`src/rtl/div_ctrl_pkg.sv`:
```
// Shared constants, state encoding and helpers for the EX-stage divide sequencer.
// Latency: n/a (package only).
// Backpressure: n/a (package only).
package div_ctrl_pkg;

    localparam int RegBus       = 32;
    localparam int DoubleRegBus = 64;

    localparam logic [RegBus-1:0] ZeroWord = '0;

    localparam logic DivStart          = 1'b1;
    localparam logic DivStop           = 1'b0;
    localparam logic DivResultReady    = 1'b1;
    localparam logic DivResultNotReady = 1'b0;

    typedef enum logic [1:0] {
        DivFree   = 2'b00,
        DivByZero = 2'b01,
        DivOn     = 2'b10,
        DivEnd    = 2'b11
    } div_state_t;

    // Magnitude of a possibly signed word. 0x80000000 maps to itself, which is
    // the correct magnitude when read as unsigned, so no extra bit is needed.
    function automatic logic [RegBus-1:0] abs_val(input logic is_signed,
                                                  input logic [RegBus-1:0] v);
        return (is_signed && v[RegBus-1]) ? (ZeroWord - v) : v;
    endfunction

endpackage

```
`src/rtl/div_step.sv`:
```
// One radix-2 restoring-division iteration: shift {rem,quo} left, trial-subtract divisor.
// Latency: purely combinational.
// Backpressure: none; the caller decides when to register the result.
//
// Ports:
//   rem_in, quo_in : current partial remainder and quotient/dividend shift register
//   divisor        : divisor magnitude
//   rem_out, quo_out : values after one step
module div_step
    import div_ctrl_pkg::*;
#(
    parameter int DATA_W = RegBus
) (
    input  logic [DATA_W-1:0] rem_in,
    input  logic [DATA_W-1:0] quo_in,
    input  logic [DATA_W-1:0] divisor,
    output logic [DATA_W-1:0] rem_out,
    output logic [DATA_W-1:0] quo_out
);

    // The shifted remainder can need DATA_W+1 bits because rem < divisor.
    logic [DATA_W:0] shifted;
    logic [DATA_W:0] diff;
    logic            borrow;

    assign shifted = {rem_in, quo_in[DATA_W-1]};
    assign diff    = shifted - {1'b0, divisor};
    // Top bit of the difference is set exactly when shifted < divisor.
    assign borrow  = diff[DATA_W];

    assign rem_out = borrow ? shifted[DATA_W-1:0] : diff[DATA_W-1:0];
    assign quo_out = {quo_in[DATA_W-2:0], ~borrow};

endmodule

```
`src/rtl/div_ctrl.sv`:
```
// Multi-cycle 32-bit signed/unsigned restoring divide sequencer for the EX stage.
// Latency: ready_o 34 edges after start_i is sampled (2 for divide-by-zero / early out).
// Backpressure: EX holds start_i high until it consumes the result; dropping start_i releases it.
//
// Ports:
//   clk, rst        : clock, synchronous active-high reset
//   signed_div_i    : 1 = DIV (signed), 0 = DIVU
//   opdata1_i/2_i   : dividend / divisor, only sampled in FREE
//   start_i         : request, held high until result consumed
//   annul_i         : flush; aborts a running divide
//   result_o        : {remainder (HI), quotient (LO)}, registered
//   ready_o         : result valid, registered
// Optional build macro DIV_EARLY_OUT_EN: finish in 2 edges when |dividend| < |divisor|.
module div_ctrl
    import div_ctrl_pkg::*;
#(
    parameter int DATA_W = RegBus,
    parameter int CNT_W  = 6
) (
    input  logic                  clk,
    input  logic                  rst,
    input  logic                  signed_div_i,
    input  logic [DATA_W-1:0]     opdata1_i,
    input  logic [DATA_W-1:0]     opdata2_i,
    input  logic                  start_i,
    input  logic                  annul_i,
    output logic [2*DATA_W-1:0]   result_o,
    output logic                  ready_o
);

    div_state_t        state;
    logic [CNT_W-1:0]  cnt;
    logic [DATA_W-1:0] rem;
    logic [DATA_W-1:0] quo;
    logic [DATA_W-1:0] divisor;
    logic              neg_quo;
    logic              neg_rem;

    logic [DATA_W-1:0] rem_nxt;
    logic [DATA_W-1:0] quo_nxt;
    logic [DATA_W-1:0] mag1;
    logic [DATA_W-1:0] mag2;
    logic [DATA_W-1:0] quo_fix;
    logic [DATA_W-1:0] rem_fix;

    assign mag1 = abs_val(signed_div_i, opdata1_i);
    assign mag2 = abs_val(signed_div_i, opdata2_i);

    // Sign correction uses the signs captured at acceptance, not the live inputs.
    assign quo_fix = neg_quo ? (ZeroWord - quo) : quo;
    assign rem_fix = neg_rem ? (ZeroWord - rem) : rem;

    div_step #(
        .DATA_W (DATA_W)
    ) u_step (
        .rem_in  (rem),
        .quo_in  (quo),
        .divisor (divisor),
        .rem_out (rem_nxt),
        .quo_out (quo_nxt)
    );

    always_ff @(posedge clk) begin
        if (rst) begin
            state    <= DivFree;
            cnt      <= '0;
            rem      <= '0;
            quo      <= '0;
            divisor  <= '0;
            neg_quo  <= 1'b0;
            neg_rem  <= 1'b0;
            result_o <= '0;
            ready_o  <= DivResultNotReady;
        end else begin
            case (state)
                DivFree: begin
                    ready_o  <= DivResultNotReady;
                    result_o <= '0;
                    if (start_i == DivStart && !annul_i) begin
                        divisor <= mag2;
                        quo     <= mag1;
                        rem     <= '0;
                        cnt     <= '0;
                        neg_quo <= signed_div_i &&
                                   (opdata1_i[DATA_W-1] ^ opdata2_i[DATA_W-1]);
                        neg_rem <= signed_div_i && opdata1_i[DATA_W-1];
                        if (opdata2_i == ZeroWord) begin
                            state <= DivByZero;
`ifdef DIV_EARLY_OUT_EN
                        end else if (mag1 < mag2) begin
                            // Quotient is zero and the remainder is the dividend itself;
                            // ready_o follows one edge later from END.
                            state    <= DivEnd;
                            result_o <= {opdata1_i, ZeroWord};
`endif
                        end else begin
                            state <= DivOn;
                        end
                    end
                end

                DivByZero: begin
                    state    <= DivEnd;
                    result_o <= '0;
                    ready_o  <= DivResultReady;
                end

                DivOn: begin
                    if (annul_i) begin
                        state    <= DivFree;
                        ready_o  <= DivResultNotReady;
                        result_o <= '0;
                    end else if (cnt == CNT_W'(DATA_W)) begin
                        state    <= DivEnd;
                        result_o <= {rem_fix, quo_fix};
                        ready_o  <= DivResultReady;
                    end else begin
                        rem <= rem_nxt;
                        quo <= quo_nxt;
                        cnt <= cnt + CNT_W'(1);
                    end
                end

                DivEnd: begin
                    if (start_i == DivStop || annul_i) begin
                        state    <= DivFree;
                        ready_o  <= DivResultNotReady;
                        result_o <= '0;
                    end else begin
                        ready_o <= DivResultReady;
                    end
                end

                default: begin
                    state <= DivFree;
                end
            endcase
        end
    end

endmodule

```
`config.mk`:
```
export PLATFORM = ihp-sg13g2
export DESIGN_NAME = div_ctrl
export DESIGN_NICKNAME = d
export VERILOG_FILES = /design/src/rtl/div_ctrl_pkg.sv /design/src/rtl/div_step.sv /design/src/rtl/div_ctrl.sv
export SDC_FILE = /design/constraint.sdc
export NUM_CORES = 1
export LEC_CHECK = 0
export ABC_AREA = 1
export BUFFER_PORTS_ARGS = -buffer_cell sg13g2_buf_2
export CORE_MARGIN = 20
export CORE_UTILIZATION = 26
export DETAILED_ROUTE_END_ITERATION = 10
export REMOVE_ABC_BUFFERS = 1
export SLEW_MARGIN = 10
export SYNTH_ARGS = -nofsm -noshare
export SYNTH_HDL_FRONTEND = slang
export SYNTH_HIERARCHICAL = 1
export SYNTH_SLANG_ARGS = --single-unit
export TNS_END_PERCENT = 30
```
`constraint.sdc`:
```
create_clock -name clk -period 3.1 [get_ports clk]
set_input_delay 0.155 -clock clk [delete_from_list [all_inputs] [get_ports clk]]
set_output_delay 0.155 -clock clk [all_outputs]
set_load 0.01 [all_outputs]
```
==> reports/qor.yml, run 1 <==
antenna_found_initial: 0
antennaDiodeCount: 0
stdcell_area_um2: 26500
rr_worst_depth: 38
ys_types: 33
seq_area_frac_synth_pct: 39.2
rows: 75
r2r_start: "rem[0]$_SDFFE_PP0P_"
clk_latency_ns: 0.29
fin_setup_tns_ns: -0.415
finalWeightedCongestion: 0.502
final_cell_mix: "nand2_1 (261), a21oi_1 (236), tiehi (171), dfrbpq_1 (169), o21ai_1 (164)"
htree_levels: 5
tap-cell-count: 0
fmax_mhz: 317
holdBufCountCts: 0
cp-startpoint: "rem[0]$_SDFFE_PP0P_"
viasPerCell: 5.67
die_w_um: 327
slew_headroom_pct: 78.5
cts_tree: "built"
drv_fanout: 1
place_inst: 1974
hold_path.class: "primary input to flip-flop"
drive_gt1_share_pct: 13.7
critPathCapture: "rem[31]$_SDFFE_PP0P_"
vias: 11614
p_leak_uw: 3.54
p_per_area_nw_per_um2: 414
hpwl_um: 40700
overflow: 0
wl_um: 50200
place_area_um2: 23900
seqCellArea_um2: 8380
stdcell_count: 2049
clkTransAtPathRegs_ns: 0.02
multi_input_area_um2: 11300
crit_top_cell: "nand3_1"
hold_viol_final: 0
finalMaxSlewViolations: 0
grt_pass1_wl_um: 76600
final_common_cell: "nand2_1"
status: "finished with violations"
regToRegSetupSlack_ns: -0.06
fillers: 5443
tightest_slew_ns: 0.539
cpMaxStageDelayCell: "dfrbpq_2"
cts.sinks: 171
fp.dieH_um: 327
worstPathArrival_ns: 3.33
fin_nets: 2109
coreArea_um2: 81200
violations: "max-fanout violations, negative setup slack"
grt_pass1_vias: 11468
path_max_fanout: 3
fin_crit_sh_pct: 102
initialDrtViolationCount: 553
ir_drop_uv: 13900
maxCapViolCount: 0
yosys_warnings: 4
syn_inst: 1658
r2r-end: "rem[31]$_SDFFE_PP0P_"
cp.required_ns: 3.27
period_minus_slack_ns: 3.16
synth.avg_cell_area_um2: 12.9
grt_start_max_net_pins: 17
dieArea_um2: 107000
slowest_delay_ns: 0.19
finClkSkew_ns: 0.00516
final.setup.worst_slack_ns: -0.0574
drtPass1Iterations: 5
total_power_uw: 11000
syn_to_final_growth_pct: 24.0
whs_ns: 0.0850
ys_seq_elements: 171
endpoint_kind: "flip-flop"
drc: 0
setup_viol: 24
rsz0062_at_grt: "yes"
worstSetupPathType: "flip-flop to flip-flop"
num_io_pins: 134
ant_nets: 0
start_util_pct: 26.3
startpoint_type: "flip-flop"
wl_per_cell_um: 24.5
cts_root_buf: "buf_16"
numCtsBuffers: 49
portBuffers: 133
syn-cell-area_um2: 21400
clock_path_buffers: 3
grt_usage_pct: 6.07
[synth_stat cells]
master / count / area [µm²]
inv_2: 1 / 7.26
and3_1: 3 / 38.1
buf_2: 1 / 9.07
nand3b_1: 21 / 267
tiehi: 1 / 7.26
nor4_2: 1 / 21.8
dfrbpq_1: 171 / 8380
nor3_1: 14 / 127
nor2_1: 129 / 936
nand2b_2: 3 / 43.5
buf_8: 7 / 165
buf_1: 107 / 777
nor4_1: 1 / 10.9
nor3_2: 9 / 147
buf_4: 2 / 29.0
nand3_1: 99 / 898
nand2_1: 274 / 1990
a21oi_2: 13 / 189
nand4_1: 17 / 185
nor2b_1: 28 / 254
nor2_2: 12 / 131
a221oi_1: 3 / 43.5
inv_4: 1 / 10.9
and2_1: 4 / 36.3
a21oi_1: 241 / 2190
nand2b_1: 25 / 227
a21o_1: 7 / 88.9
nand2_2: 20 / 218
xnor2_1: 57 / 827
a22oi_1: 52 / 564
xor2_1: 18 / 261
o21ai_1: 164 / 1490
inv_1: 152 / 827
[layer usage]
layer / wire length [µm] / track usage, % / up-vias / part of all wire (%)
Metal2: 27000 / 15.0 / 5120 / 54
Metal4: 1450 / 0.0717 / 0 / 2.9
Metal5: 0 / 0 / - / 0
Metal3: 21700 / 9.78 / 242 / 43
Metal1: - / - / 6252 / -
[area by class of cell]
type / count / area share (%)
multi-input combinational: 1215 / 42.4
clock buffer: 49 / 8.38
tie: 171 / 4.68
inverter: 154 / 3.20
timing repair buffer: 278 / 9.46
clock inverter: 11 / 0.226
sequential: 171 / 31.6
[critical path: cells and delay by family (launching register included)]
kind,cells,cell delay (ns)
compound gates,2,0.12
buf+inv,2,0.15
flops,1,0.19
simple gates,34,2.58
[where the power goes]
part | internal (µW) | switching [µW]
Combinational | 1680 | 2220
Clock | 2300 | 898
Sequential | 3550 | 328
[per-stage QoR]
stage          worst slack [ns]  util, %
2_1_floorplan             -1.82        -
3_3_place_gp             0.0444     29.4
3_5_place_dp            -0.0358     29.4
4_1_cts                  0.0106     32.3
5_1_grt                  -0.413     32.6
6_report                -0.0574     32.6
[flip-flops by register name (all words and copies together), names as in the netlist]
signal and count:
state 2, quo 32, rem 32, neg_rem 1, neg_quo 1, cnt 6, ready_o 1, result_o 64
divisor 32
[cell families after synthesis]
family / Yosys count / synth area share, %
xor gates and xnor gates: 75 / 5.09
other: 1 / 0.0339
and+or+nand+nor: 660 / 25.9
AOI/OAI and AO/OA: 480 / 21.3
DFF: 171 / 39.2
buffers and inverters: 271 / 8.53
[worst min path at each step]
stage / startpoint / to / slack [ns] / depth (start not counted)
finish: rst / result_o[7]$_SDFFE_PP0P_ / 0.08 / 2
global route: rst / result_o[7]$_SDFFE_PP0P_ / 0.06 / 2
detailed placement: result_o[8]$_SDFFE_PP0P_ / result_o[8]$_SDFFE_PP0P_ / 0.29 / 2
floorplan: rst / result_o[29]$_SDFFE_PP0P_ / 0.20 / 1
global placement: result_o[20]$_SDFFE_PP0P_ / result_o[20]$_SDFFE_PP0P_ / 0.29 / 2
CTS: rst / result_o[7]$_SDFFE_PP0P_ / 0.05 / 2
[timing repair]
| action | in CTS | in global routing |
|---|---|---|
| hold endpoints to repair | 0 | 0 |
| gates cloned | 0 | 0 |
| gates resized for setup | 5 | 35 |
| endpoints found under the setup margin | 18 | 33 |
| setup buffers | 3 | 12 |
| pin swaps | 0 | 26 |
(Power assumes the default switching activity.)
==> run 2, diff against run 1 <==
--- a/config.mk
+++ b/config.mk
@@ -7,6 +7,7 @@
 export LEC_CHECK = 0
 export ABC_AREA = 1
 export BUFFER_PORTS_ARGS = -buffer_cell sg13g2_buf_2
+export CORE_ASPECT_RATIO = 0.5
 export CORE_MARGIN = 20
 export CORE_UTILIZATION = 26
 export DETAILED_ROUTE_END_ITERATION = 10
==> run 2 against run 1 <==
  * The flow still finishes with violations (max-fanout violations, negative setup slack)
  * Clock-buffer cell count did not move
  * Register-to-register slack got worse by 0.09 ns
  * Sequential cell count did not move
  * First-iteration DRC count rose by 32%
==> reports/qor.yml, run 2 (same netlist as run 1, synthesis figures left out) <==
cp.buffers_inverters: 4  # was 2
fmax_mhz: 308  # was 317 MHz
initialDrtViolationCount: 732  # was 553
cts_tree: "built"  # unchanged
wl_per_cell_um: 23.7  # was 24.5 µm
cts_root_buf: "buf_16"  # unchanged
ir_drop_uv: 15100  # was 13,900 µV
viasPerCell: 5.77  # was 5.67
start_util_pct: 26.9  # was 26.3%
fillers: 5270  # was 5,443
hold_viol_final: 0  # unchanged
antenna_found_initial: 0  # unchanged
htree_levels: 5  # unchanged
worstPathArrival_ns: 3.41  # was 3.33 ns
largest_reg_flops: 64  # unchanged
worstSetupPathType: "flip-flop to flip-flop"  # unchanged
p_per_area_nw_per_um2: 418  # was 414 nW/µm²
slowest_delay_ns: 0.19  # about the same
tightest_slew_ns: 0.497  # was 0.539 ns
fin_util_pct: 33.6  # was 32.6%
path_max_fanout: 8  # was 3
fin_crit_sh_pct: 105  # was 102%
maxCapViolCount: 0  # unchanged
drive_gt1_share_pct: 13.5  # was 13.7%
rows: 52  # was 75
tap-cell-count: 0  # unchanged
antennaDiodeCount: 0  # unchanged
final.setup.worst_slack_ns: -0.145  # was -0.0574 ns
syn_to_final_growth_pct: 25.2  # was 24.0%
place_ws_ns: -0.0452  # was -0.0358 ns
numCtsBuffers: 49  # unchanged
drv_fanout: 1  # unchanged
vias: 12089  # was 11.6k
violations: "max-fanout violations, negative setup slack"  # unchanged
drtPass1Iterations: 5  # unchanged
ant_nets: 0  # unchanged
crit_top_cell: "nand2_2"  # was nand3_1
clkTransAtPathRegs_ns: 0.02  # about the same
critical-path-top-delay-family: "simple AND/OR/NAND/NOR gates"  # unchanged
regMostFlops: "result_o"  # unchanged
cts.sinks: 171  # unchanged
final_common_cell: "nand2_1"  # unchanged
period_minus_slack_ns: 3.25  # was 3.16 ns
finalMaxSlewViolations: 0  # unchanged
stdcell_area_um2: 26800  # was 26,500 µm²
fin_setup_tns_ns: -3.13  # was -0.415 ns
holdBufCountCts: 0  # unchanged
finalWeightedCongestion: 0.455  # was 0.502
fp.dieH_um: 243  # was 327 µm
die_w_um: 446  # was 327 µm
final_cell_mix: "nand2_1 (257), a21oi_1 (240), buf_1 (173), tiehi (171), dfrbpq_1 (166)"  # was nand2_1 (261), a21oi_1 (236), tiehi (171), dfrbpq_1 (169), o21ai_1 (164)
wl_metal2_um: 29200  # was 27,000 µm
place_area_um2: 23900  # unchanged
cpMaxStageDelayCell: "dfrbpq_2"  # unchanged
num_io_pins: 134  # unchanged
startpoint_type: "flip-flop"  # unchanged
overflow: 0  # unchanged
slew_headroom_pct: 80.2  # was 78.5%
hpwl_um: 38600  # was 40,700 µm
p_leak_uw: 3.43  # was 3.54 µW
multi_input_area_um2: 11200  # was 11,300 µm²
clock_path_buffers: 3  # unchanged
setup_viol: 32  # was 24
drc: 0  # unchanged
hold_path.class: "primary input to flip-flop"  # unchanged
metal3_length_um: 18000  # was 21,700 µm
status: "finished with violations"  # unchanged
endpoint_kind: "flip-flop"  # unchanged
clk_latency_ns: 0.29  # about the same
wl_um: 49500  # was 50,200 µm
grt_usage_pct: 5.72  # was 6.07%
rsz0062_at_grt: "yes"  # unchanged
grt_pass1_vias: 11265  # was 11.5k
grt_pass1_wl_um: 74400  # was 76,600 µm
finClkSkew_ns: 0.00748  # was 0.00516 ns
portBuffers: 133  # unchanged
seqCellArea_um2: 8390  # was 8380 µm²
fin_nets: 2154  # was 2,109
coreArea_um2: 79600  # was 81,200 µm²
cp.required_ns: 3.26  # was 3.27 ns
route.metal4.wl_um: 2310  # was 1450 µm
grt_start_max_net_pins: 17  # unchanged
dieArea_um2: 108000  # was 107,000 µm²
## run 2: worst paths after layout
| kind | start | end | slack (ns) | cells after the start |
|---|---|---|---|---|
| worst min register to register | result_o[10]$_SDFFE_PP0P_ | result_o[10]$_SDFFE_PP0P_ | 0.30 | 2 |
| worst max register to register | rem[0]$_SDFFE_PP0P_ | rem[18]$_SDFFE_PP0P_ | -0.15 | 41 |
| worst min-delay path | opdata2_i[0] | divisor[0]$_SDFFE_PP0P_ | 0.09 | 3 |
| worst max-delay path | rem[0]$_SDFFE_PP0P_ | rem[18]$_SDFFE_PP0P_ | -0.15 | 41 |
## run 2: cell type report
type	instances	area share, %
clock buffer	49	8.30
clock inverter	11	0.224
inverter	154	3.16
multi-input combinational	1215	42.0
sequential	171	31.3
tie	171	4.63
timing repair buffer	323	10.4
## run 2: worst reg2reg max path, delay by kind of cell (launching register included)
family                 cells  stage delay (ns)
flip-flops                 1             0.19
buffers and inverters      4             0.28
AO/OA/AOI/OAI              3             0.16
AND/OR/NAND/NOR           34             2.47
## run 2: report_power, final
part / total (µW) / internal [µW] / switching [µW]
clock: 3210 / 2300 / 906
combinational: 4100 / 1790 / 2320
sequential: 3880 / 3550 / 330
total: 11200 / 7640 / 3550
## run 2: what timing repair did
item,in CTS,in global routing
pin swaps,2,21
setup buffers,39,26
gates cloned,0,0
resized for setup,4,36
setup endpoints to repair,15,33
## run 2: routing by layer
| metal | part of all wire, % | track usage (%) | vias to the layer above |
|---|---|---|---|
| Metal1 | - | - | 6350 |
| Metal4 | 4.7 | 0.0509 | 2 |
| Metal2 | 59 | 16.0 | 5427 |
| Metal3 | 36 | 7.72 | 310 |
| Metal5 | 0.016 | 0 | - |
## run 2: stage by stage
step	power [µW]	cells	hold WS [ns]
2_1_floorplan	6240	1711	0.205
3_3_place_gp	7250	1973	0.292
3_5_place_dp	7320	1973	0.295
4_1_cts	10800	2072	0.0702
5_1_grt	11800	2094	0.0737
6_report	11200	2094	0.0883
